==> src/rtl/demux_1x4_buf_if.sv <==
// demux_1x4_buf_if: shared input valid/ready plus four buffered output channels of demux_1x4_buf.
interface demux_1x4_buf_if #(
    parameter int WIDTH = 4,
    parameter int CNT_W = 8
);
    logic [WIDTH-1:0] in_data;
    logic             in_valid;
    logic             in_ready;
    logic [1:0]       sel;
    logic             en;
    logic [WIDTH-1:0] a_data, b_data, c_data, d_data;
    logic             a_valid, b_valid, c_valid, d_valid;
    logic             a_ready, b_ready, c_ready, d_ready;
    logic [CNT_W-1:0] word_cnt;

    modport master (
        output in_data, in_valid, sel, en, a_ready, b_ready, c_ready, d_ready,
        input  in_ready, a_data, b_data, c_data, d_data,
        input  a_valid, b_valid, c_valid, d_valid, word_cnt
    );

    modport slave (
        input  in_data, in_valid, sel, en, a_ready, b_ready, c_ready, d_ready,
        output in_ready, a_data, b_data, c_data, d_data,
        output a_valid, b_valid, c_valid, d_valid, word_cnt
    );
endinterface

==> src/rtl/demux_1x4_buf.sv <==
// demux_1x4_buf: registered 1-to-4 demux into single-entry buffers with an accepted-word counter.
// Define DEMUX_RR_EN to steer round-robin (sel ignored) instead of by sel.
module demux_1x4_buf #(
    parameter int WIDTH = 4,
    parameter int CNT_W = 8
) (
    input logic clk,
    input logic rst,
    demux_1x4_buf_if.slave bus
);
    logic [WIDTH-1:0] r_data [4];
    logic [3:0]       r_valid;
    logic [CNT_W-1:0] r_cnt;
    logic [3:0]       w_rdy;
    logic [1:0]       w_dst;
    logic             w_acc;

    assign w_rdy = {bus.d_ready, bus.c_ready, bus.b_ready, bus.a_ready};
`ifdef DEMUX_RR_EN
    logic [1:0] r_rr;
    assign w_dst = r_rr;
    always_ff @(posedge clk)
        if (rst)
            r_rr <= '0;
        else if (w_acc)
            r_rr <= r_rr + 2'd1;
`else
    assign w_dst = bus.sel;
`endif
    assign bus.in_ready = bus.en & (~r_valid[w_dst] | w_rdy[w_dst]);
    assign w_acc        = bus.in_valid & bus.in_ready;

    // a load wins over a drain on the same channel, keeping 1 word/cycle throughput
    always_ff @(posedge clk) begin
        if (rst) begin
            r_valid <= '0;
            r_cnt   <= '0;
            for (int i = 0; i < 4; i++)
                r_data[i] <= '0;
        end else begin
            for (int i = 0; i < 4; i++)
                if (w_acc && w_dst == 2'(i)) begin
                    r_data[i]  <= bus.in_data;
                    r_valid[i] <= 1'b1;
                end else if (w_rdy[i])
                    r_valid[i] <= 1'b0;
            if (w_acc)
                r_cnt <= r_cnt + 1'b1;
        end
    end

    assign bus.a_data   = r_data[0];
    assign bus.b_data   = r_data[1];
    assign bus.c_data   = r_data[2];
    assign bus.d_data   = r_data[3];
    assign bus.a_valid  = r_valid[0];
    assign bus.b_valid  = r_valid[1];
    assign bus.c_valid  = r_valid[2];
    assign bus.d_valid  = r_valid[3];
    assign bus.word_cnt = r_cnt;
endmodule

==> src/flat_wrapper.sv <==
// flat-port wrapper written by rule: the top's interface ports become plain ports
module demux_1x4_buf_flat 
#(
    parameter int WIDTH = 4,
    parameter int CNT_W = 8
)
  (clk, rst, bus_in_data, bus_in_valid, bus_sel, bus_en, bus_a_ready, bus_b_ready, bus_c_ready, bus_d_ready, bus_in_ready, bus_a_data, bus_b_data, bus_c_data, bus_d_data, bus_a_valid, bus_b_valid, bus_c_valid, bus_d_valid, bus_word_cnt);
  demux_1x4_buf_if #(.WIDTH(WIDTH), .CNT_W(CNT_W)) bus_i ();
  input logic clk;
  input logic rst;
  input wire logic [$bits(bus_i.in_data)-1:0] bus_in_data;
  input wire logic [$bits(bus_i.in_valid)-1:0] bus_in_valid;
  input wire logic [$bits(bus_i.sel)-1:0] bus_sel;
  input wire logic [$bits(bus_i.en)-1:0] bus_en;
  input wire logic [$bits(bus_i.a_ready)-1:0] bus_a_ready;
  input wire logic [$bits(bus_i.b_ready)-1:0] bus_b_ready;
  input wire logic [$bits(bus_i.c_ready)-1:0] bus_c_ready;
  input wire logic [$bits(bus_i.d_ready)-1:0] bus_d_ready;
  output wire logic [$bits(bus_i.in_ready)-1:0] bus_in_ready;
  output wire logic [$bits(bus_i.a_data)-1:0] bus_a_data;
  output wire logic [$bits(bus_i.b_data)-1:0] bus_b_data;
  output wire logic [$bits(bus_i.c_data)-1:0] bus_c_data;
  output wire logic [$bits(bus_i.d_data)-1:0] bus_d_data;
  output wire logic [$bits(bus_i.a_valid)-1:0] bus_a_valid;
  output wire logic [$bits(bus_i.b_valid)-1:0] bus_b_valid;
  output wire logic [$bits(bus_i.c_valid)-1:0] bus_c_valid;
  output wire logic [$bits(bus_i.d_valid)-1:0] bus_d_valid;
  output wire logic [$bits(bus_i.word_cnt)-1:0] bus_word_cnt;
  assign bus_i.in_data = bus_in_data;
  assign bus_i.in_valid = bus_in_valid;
  assign bus_i.sel = bus_sel;
  assign bus_i.en = bus_en;
  assign bus_i.a_ready = bus_a_ready;
  assign bus_i.b_ready = bus_b_ready;
  assign bus_i.c_ready = bus_c_ready;
  assign bus_i.d_ready = bus_d_ready;
  assign bus_in_ready = bus_i.in_ready;
  assign bus_a_data = bus_i.a_data;
  assign bus_b_data = bus_i.b_data;
  assign bus_c_data = bus_i.c_data;
  assign bus_d_data = bus_i.d_data;
  assign bus_a_valid = bus_i.a_valid;
  assign bus_b_valid = bus_i.b_valid;
  assign bus_c_valid = bus_i.c_valid;
  assign bus_d_valid = bus_i.d_valid;
  assign bus_word_cnt = bus_i.word_cnt;
  demux_1x4_buf #(.WIDTH(WIDTH), .CNT_W(CNT_W)) u_core (.clk(clk), .rst(rst), .bus(bus_i));
endmodule
==> config.mk <==
export PLATFORM = ihp-sg13g2
export DESIGN_NAME = demux_1x4_buf_flat
export DESIGN_NICKNAME = d
export VERILOG_FILES = /design/src/rtl/demux_1x4_buf_if.sv /design/src/rtl/demux_1x4_buf.sv /design/src/flat_wrapper.sv
export SDC_FILE = /design/constraint.sdc
export NUM_CORES = 1
export LEC_CHECK = 0
export CORE_MARGIN = 25
export CORE_UTILIZATION = 35
export CTS_CLUSTER_SIZE = 7
export DETAILED_ROUTE_END_ITERATION = 8
export DONT_BUFFER_PORTS = 1
export HOLD_SLACK_MARGIN = 0.03
export PLACE_DENSITY = 0.48
export SLEW_MARGIN = 25
export SYNTH_ARGS = -nofsm -noshare
export SYNTH_HDL_FRONTEND = slang
export SYNTH_SLANG_ARGS = --single-unit
==> constraint.sdc <==
create_clock -name clk -period 1.7 [get_ports clk]
set_clock_uncertainty 0.15 [all_clocks]
set_input_delay 0.17 -clock clk [delete_from_list [all_inputs] [get_ports clk]]
set_output_delay 0.17 -clock clk [all_outputs]
set_load 0.005 [all_outputs]
==> reports/summary.txt, run 1 <==
Count of unresolved DRC violations after routing: 0
Period minus WS final: 1580 ps
HP Start: bus_sel[1]
Final count of pins violating max slew: 0
Leading post-synthesis cells by cell area: dfrbpq_1 55%, mux2_1 6.5%, a21oi_1 5.4%
Synth Instances: 140
Clock tree from TritonCTS: done
Multi-input gate area: 1050 sq um
Ant diodes: 0
Avg Synthesized Cell Area: 17.9 sq um
Remaining number of nets flagged by the antenna check after routing: 0
Worst skew pair latency: 190 ps
Avg WL per Cell: 28.2 um
RePlAce Congestion: 0.503
Maximum number of pins on one net before global-route repair: 35
Initial cell density of the core: 0.359
Setup slack of the worst register-to-register path: 220 ps
Post-DR vias/cell: 5.65
Worst-path maximum fanout: 8
Number of nets in the layout: 206
Highest ir drop seen on vdd: 1.94 mV
Number of max-cap violations: 0
Fraction of the cycle the final worst path needs: 0.927
Total routed wire length on the Metal2 layer: 2.92 mm
Setup repair after global routing missed its margin: no
Measured slew at the worst slew-check pin: 186 ps
Final number of hold-violating endpoints: 0
Via Count: 1073
Metal4 Routed Length: 92 um
Worst setup EP type: register
First-pass GRT wire length: 7.80 mm
Worst Setup Start Kind: input pin
Maximum clock frequency: 634 MHz
Area taken by flip-flops and latches: 1370 sq um
Seq/Total Area, Yosys: 0.546
Crit path required time: 1630 ps
Number of setup violations in the final report: 0
Yosys top cell area share: 0.546
DIE WIDTH: 135 um
HPWL Detailed: 3.88 mm
H-Tree Depth: 2
Number of sinks driven by the clock tree: 28
Row Count: 22
End of the worst register-to-register path: u_core.r_data[0][3]
Count of routing violations after the opening detailed-route iteration: 69
Worst reg2reg path startpoint: u_core.r_valid[0]
Synthesis-stage register bit count: 28
Tap cell count: 0
Pins over their fanout limit: 0
Overall overflow remaining after global route: 0
Fill cell count: 444
Number of setup buffers added after CTS: 0
Power density of the placed cells: 408 nW/um^2
Deepest clock path buffer count: 2
Initial antenna violation count: 0
Placeable core region: 6990 sq um
Overall die height: 135 um
Total CTS buffers: 5
Headroom to the max-slew limit: 0.926
Fraction of layout instances using a drive strength above 1: 0.0737
Leading cell types in the layout, fill and taps excluded: 28 x dfrbpq_1, 28 x tiehi, 18 x nand2_1, 15 x a21oi_1, 14 x nor2_1
Path class of the lowest-slack min-delay path: input pin to register
IO Port Bufs: 0
Netlist Area Pre-Place: 2510 sq um
I/O pin count: 43
Pwr Total: 1.23 mW
Worst reg2reg path depth: 6
Clock transition time at the flip-flop clock pins of the worst setup and hold paths: 50 ps
Master cell of the clock root buffer: buf_4
Number of optimization iterations in the first detailed-route pass: 4
Result of the run: completed
Fin Setup TNS: 0 ps
Total detailed-routing wirelength: 5.35 mm
Leakage power figure: 257 nW
Critical path arrival: 1510 ps
Largest area contributor in the synthesized netlist: dfrbpq_1
Die area: 18100 sq um
Hold Path Sink: u_core.r_valid[2]
Count of unique library cells instantiated by Yosys: 25
Warnings from Yosys: 1
Number of cells on the worst hold path: 4
Vias in the first global route: 1029
Area growth from synthesis to layout: 19.6%
Global-route total usage across every layer: 0.0410
Path type of the worst setup path: input pin to register
Metal3 wirelength from detailed routing: 2.33 mm
==> critical path, stage by stage <==
cell           delay [ps]
dlygate4sd3_1         340
buf_1                 130
buf_1                 210
buf_1                 210
a21oi_1                60
dlygate4sd3_1         380
==> worst max path at each step <==
stage                                   endpoint         startpoint  cells past startpoint
after floorplan           u_core.bus.word_cnt[3]  u_core.r_valid[0]                      5
after global placement    u_core.bus.word_cnt[3]  u_core.r_valid[2]                      5
after detailed placement  u_core.bus.word_cnt[3]  u_core.r_valid[1]                      5
after CTS                    u_core.r_data[0][3]         bus_sel[0]                      6
after global routing         u_core.r_data[0][3]                rst                      6
final                        u_core.r_data[0][3]                rst                      6
==> power breakdown <==
part           internal [mW]  switching [mW]  total [mW]
Sequential             0.902         0.00723       0.909
Clock                  0.109           0.137       0.247
Combinational         0.0329          0.0367      0.0696
Total                   1.04           0.181        1.23
==> cell families (layout without fill, tap and decap cells) <==
family          Yosys count  in the layout  synth area share
compound gates           18             18            0.0650
buf+inv                  11             34            0.0347
flops                    28             28             0.546
mux                      10             10            0.0802
other cells               1             28           0.00289
simple gates             72             72             0.271
==> metrics by stage <==
stage / cells / hold slack [ps] / utilization / setup WS (ps) / instance area (sq um)
finish: 190 / 35.8 / 0.430 / 124 / 3000
global route: 190 / 41.7 / 0.430 / 49.9 / 3000
CTS: 185 / 31.3 / 0.425 / 109 / 2970
detailed placement: 168 / 95.4 / 0.386 / 374 / 2700
global placement: 168 / 101 / 0.386 / 393 / 2700
floorplan: 167 / 126 / - / 536 / 2710
==> synthesized netlist by cell type (all sizes together) <==
cell type / number
nor4: 6
inv: 6
nand2b: 13
or3: 1
and4: 1
nor2: 14
or4: 1
a21oi: 15
mux2: 9
tiehi: 1
and2: 1
nand4: 1
o21ai: 3
dfrbpq: 28
nand2: 19
nor2b: 12
nor3: 2
buf: 5
nand3b: 1
mux4: 1
==> timing repair <==
| action | in CTS | in global routing |
|---|---|---|
| hold endpoints to repair | 28 | 0 |
| hold buffers | 12 | 0 |
| gates resized for setup | 0 | 0 |
==> sequential cells by signal, indices dropped and copies added (netlist names) <==
name                 flops
u_core.r_valid           4
u_core.r_data           16
u_core.bus.word_cnt      8
==> layer usage <==
layer / global-route usage / vias up / share of wire
Metal3: 0.0608 / 24 / 0.44
Metal4: 0 / 2 / 0.017
Metal2: 0.109 / 482 / 0.55
Metal5: 0 / - / 0.0011
Metal1: - / 565 / -
==> final cells by class <==
type,instances,area share
flip-flops and latches,28,0.457
multi-input cells,100,0.348
repair buffers,23,0.0918
tie cells,28,0.0677
clock buffers,5,0.0242
inverters,6,0.0115
Power figures use the tool's default switching activity.
==> inputs of run 2 (changes only) <==
==> constraint.sdc (replaced) <==
create_clock -name clk -period 1.7 [get_ports clk]
set_clock_uncertainty 0.15 [all_clocks]
set_input_delay 0.085 -clock clk [delete_from_list [all_inputs] [get_ports clk]]
set_output_delay 0.085 -clock clk [all_outputs]
set_load 0.005 [all_outputs]
==> run 2 against run 1 <==
Routed wire length fell by 0.24%. Cell count rose by 1.6%. Count of clock-buffer cells in the layout did not move. Largest cell class unchanged.
==> reports/summary.txt, run 2 (same netlist as run 1, synthesis figures left out) <==
Worst setup startpoint: bus_en
Remaining number of nets flagged by the antenna check after routing: 0
Number of sinks driven by the clock tree: 28
Overall overflow remaining after global route: 0
Clock tree from TritonCTS: done
First-pass GRT wire length: 8.01 mm
Power density of the placed cells: 404 nW/um^2
Fraction of layout instances using a drive strength above 1: 0.0725
Headroom to the max-slew limit: 0.836
Number of optimization iterations in the first detailed-route pass: 4
Result of the run: completed
Crit-path slowest cell: dlygate4sd3_1
Row Count: 22
Initial antenna violation count: 0
Setup repair after global routing missed its margin: no
Worst Setup Start Kind: input pin
DIE WIDTH: 135 um
Largest register by flop count: u_core.r_data
Count of buffer and inverter cells on the critical path: 3
Sequence of cells on the critical path: dlygate4sd3_1 -> nand2_2 -> dlygate4sd3_1 -> o21ai_1 -> a21oi_1 -> dlygate4sd3_1
Multi-input gate area: 1050 sq um
Peak per-stage delay on the critical path: 460 ps
Hold-fix buffer count after cts: 15
Number of nets in the layout: 209
Number of setup violations in the final report: 0
Avg WL per Cell: 27.7 um
H-Tree Depth: 2
Overall die height: 135 um
Maximum clock frequency: 612 MHz
I/O pin count: 43
Maximum number of pins on one net before global-route repair: 35
Critical path arrival: 1570 ps
Master cell of the clock root buffer: buf_4
Worst-path maximum fanout: 5
Post_cts resized: 0
Fill cell count: 434
Worst reg2reg path startpoint: u_core.r_valid[1]
Ant diodes: 0
Max reg flops: 16
Final core utilization: 0.437
Area taken by flip-flops and latches: 1370 sq um
Fin Setup TNS: 0 ps
HP Start: bus_sel[0]
Initial cell density of the core: 0.359
Leading cell types in the layout, fill and taps excluded: 28 x dfrbpq_1, 28 x tiehi, 18 x nand2_1, 15 x a21oi_1, 15 x dlygate4sd3_1
Area growth from synthesis to layout: 21.5%
Measured slew at the worst slew-check pin: 411 ps
Number of setup buffers added after CTS: 0
IO Port Bufs: 0
HPWL Detailed: 3.92 mm
Path type of the worst setup path: input pin to register
Fraction of the cycle the final worst path needs: 0.961
Deepest clock path buffer count: 2
Pins over their fanout limit: 0
Dominant delay contributor by cell family on the critical path: buffers and inverters
Count of unresolved DRC violations after routing: 0
Placeable core region: 6990 sq um
Die area: 18100 sq um
Hold slack final: 48.5 ps
Tap cell count: 0
Path class of the lowest-slack min-delay path: input pin to register
Total detailed-routing wirelength: 5.34 mm
Final count of pins violating max slew: 0
Final number of hold-violating endpoints: 0
Top cell by count, worst path: dlygate4sd3_1
Count of routing violations after the opening detailed-route iteration: 48
Worst skew pair latency: 200 ps
Period minus WS final: 1630 ps
Highest ir drop seen on vdd: 1.99 mV
Global-route total usage across every layer: 0.0423
Leakage power figure: 257 nW
Worst setup EP type: register
RePlAce Congestion: 0.503
Via Count: 1063
Total CTS buffers: 5
Crit path required time: 1640 ps
Vias in the first global route: 1064
Number of max-cap violations: 0
Clock transition time at the flip-flop clock pins of the worst setup and hold paths: 50 ps
Post-DR vias/cell: 5.51
==> run 2: changes by cell type in the layout (fill, tap and decap cells not counted) <==
cell	before	now
dlygate4sd3_1	12	15
==> run 2: report_power, final <==
part	switching (mW)	internal (mW)
sequential	0.00732	0.902
clock	0.139	0.109
combinational	0.0378	0.0378
==> run 2: metal layers <==
layer | wire length (um) | vias up | GRT usage
Metal1 | - | 573 | -
Metal2 | 2920 | 475 | 0.109
Metal3 | 2290 | 15 | 0.0642
Metal4 | 129 | 0 | 0.00103
Metal5 | 0 | - | 0
==> run 2: stage by stage <==
stage,instances,setup slack [ps],area (sq um),power (mW)
after global routing,193,46.9,3050,1.28
after detailed placement,168,353,2700,0.964
after global placement,168,393,2700,0.963
after floorplan,167,536,2710,0.958
after CTS,188,57.5,3020,1.25
final,193,66.6,3050,1.23
==> run 2: worst paths after layout <==
path | endpoint | slack [ps] | depth (start not counted)
max reg2reg | u_core.bus.word_cnt[0] | 230 | 5
min | u_core.r_valid[3] | 50 | 3
max | u_core.bus.word_cnt[0] | 70 | 6
min reg2reg | u_core.r_data[1][0] | 180 | 2
==> run 2: final cells by class <==
type,count,share of cell area
timing repair buffer,26,0.106
tie,28,0.0666
inverter,6,0.0113
multi-input combinational,100,0.342
sequential,28,0.449
clock buffer,5,0.0238
==> run 2: tightest hold or removal path: cells and delay by family <==
kind / cells / cell delay (ps)
AND/OR/NAND/NOR: 1 / 120
buffers and inverters: 1 / 110
AO/OA/AOI/OAI: 1 / 50
==> inputs of run 3 (changes only) <==
--- a/config.mk
+++ b/config.mk
@@ -6,12 +6,12 @@
 export NUM_CORES = 1
 export LEC_CHECK = 0
 export CORE_MARGIN = 25
-export CORE_UTILIZATION = 35
+export CORE_UTILIZATION = 55
 export CTS_CLUSTER_SIZE = 7
 export DETAILED_ROUTE_END_ITERATION = 8
 export DONT_BUFFER_PORTS = 1
 export HOLD_SLACK_MARGIN = 0.03
-export PLACE_DENSITY = 0.48
+export PLACE_DENSITY = 0.72
 export SLEW_MARGIN = 25
 export SYNTH_ARGS = -nofsm -noshare
 export SYNTH_HDL_FRONTEND = slang
==> run 3 against run 2 <==
Cell area fell by 0.59%. Critical path depth stayed put. Sequential power shrank 0.7%. Register-to-register slack lost 100 ps. Power decreased by 5.7%. Cell count is the same. Hold slack gained 13 ps. Via count grew 2.6%. Routed wire length decreased by 3.7%. Die area shrank 24%.
==> reports/summary.txt, run 3 (same netlist as run 1, synthesis figures left out) <==
Area growth from synthesis to layout: 20.8%
Highest ir drop seen on vdd: 4.50 mV
RePlAce Congestion: 0.520
Avg WL per Cell: 26.6 um
Master cell of the clock root buffer: buf_2
Number of nets in the layout: 209
Count of unresolved DRC violations after routing: 0
Post-route cell area: 3030 sq um
Post-DR vias/cell: 5.65
Worst Setup Start Kind: input pin
Result of the run: completed
Crit path required time: 1650 ps
HPWL Detailed: 3.79 mm
Power density of the placed cells: 383 nW/um^2
Top cell by count, worst path: dlygate4sd3_1
Fin Setup TNS: 0 ps
Critical path arrival: 1550 ps
DIE WIDTH: 118 um
Final number of hold-violating endpoints: 0
Worst skew pair latency: 200 ps
Number of sinks driven by the clock tree: 28
Die area: 13800 sq um
Number of max-cap violations: 0
Dominant delay contributor by cell family on the critical path: buffers and inverters
Remaining number of nets flagged by the antenna check after routing: 0
First-pass GRT wire length: 8.02 mm
Worst-path maximum fanout: 5
Total CTS buffers: 5
Setup repair after global routing missed its margin: no
Maximum clock frequency: 624 MHz
Number of optimization iterations in the first detailed-route pass: 4
Final count of pins violating max slew: 0
Period minus WS final: 1600 ps
Clock transition time at the flip-flop clock pins of the worst setup and hold paths: 80 ps
Vias in the first global route: 1132
Global-route total usage across every layer: 0.0538
Max reg flops: 16
H-Tree Depth: 2
Fraction of layout instances using a drive strength above 1: 0.0725
I/O pin count: 43
Peak per-stage delay on the critical path: 370 ps
Overall die height: 118 um
Headroom to the max-slew limit: 0.843
Leading cell types in the layout, fill and taps excluded: 28 x dfrbpq_1, 28 x tiehi, 18 x nand2_1, 16 x dlygate4sd3_1, 15 x a21oi_1
Sequence of cells on the critical path: dlygate4sd3_1 -> nand2b_1 -> nand4_1 -> mux2_1 -> nor2b_1 -> dlygate4sd3_1
Pins over their fanout limit: 0
Largest register by flop count: u_core.r_data
Overall overflow remaining after global route: 0
Count of buffer and inverter cells on the critical path: 2
Number of setup violations in the final report: 0
Deepest clock path buffer count: 2
Row Count: 17
Hold slack final: 61.6 ps
Placeable core region: 4290 sq um
Initial cell density of the core: 0.586
Maximum number of pins on one net before global-route repair: 35
Worst setup EP type: register
Measured slew at the worst slew-check pin: 394 ps
Count of routing violations after the opening detailed-route iteration: 86
Initial antenna violation count: 0
Tap cell count: 0
IO Port Bufs: 0
Path type of the worst setup path: input pin to register
Placed cell areas: 2690 sq um
Clock tree from TritonCTS: done
Ant diodes: 0
Via Count: 1091
Path class of the lowest-slack min-delay path: input pin to register
Leakage power figure: 93.9 nW
Post_cts resized: 0
Total detailed-routing wirelength: 5.14 mm
Crit-path slowest cell: dlygate4sd3_1
Fraction of the cycle the final worst path needs: 0.943
## run 3: cell count changes in the layout (fill, tap and decap cells not counted)
cell and change:
buf_1 -1, dlygate4sd3_1 +1, buf_4 -5, buf_2 +5
## run 3: path summary, 6_finish.rpt
kind,start,endpoint,slack [ps],depth (start not counted)
min,bus_en,u_core.bus.word_cnt[1],60,4
max,bus_d_ready,u_core.r_data[3][2],100,6
max reg2reg,u_core.r_valid[3],u_core.r_data[3][2],130,5
min reg2reg,u_core.r_data[1][0],u_core.r_data[1][0],180,2
## run 3: metrics by stage
stage | power [mW] | std cells | setup WS (ps) | util
final | 1.16 | 193 | 97.7 | 0.708
after global routing | 1.20 | 193 | 39.5 | 0.708
after CTS | 1.17 | 189 | 92.4 | 0.703
after detailed placement | 0.963 | 167 | 398 | 0.628
after global placement | 0.962 | 167 | 423 | 0.628
after floorplan | 0.958 | 167 | 536 | -
## run 3: area by class of cell
type | instances | area [sq um]
clock buffers | 5 | 45.4
fillers | 199 | 1250
inverters | 6 | 34.5
multi-input cells | 100 | 1050
tie cells | 28 | 203
flip-flops and latches | 28 | 1370
repair buffers | 26 | 334
## run 3: worst min-delay path, delay by kind of cell
kind | cells | cell delay, ps
simple gates | 3 | 240
compound gates | 1 | 60
## run 3: power breakdown
group	internal, mW	total, mW	switching, mW
Combinational	0.0367	0.0747	0.0379
Clock	0.0594	0.186	0.126
Sequential	0.896	0.903	0.00716
## run 3: layer usage
layer	wire length (um)	global-route usage	part of all wire
Metal2	2950	0.144	0.57
Metal5	0	0	0
Metal4	192	0.00337	0.037
Metal3	2000	0.0761	0.39
## run 3: timing repair
action	CTS	global route
endpoints found under the hold margin	28	0
setup buffers	0	0
hold buffers	17	0
setup endpoints to repair	0	1
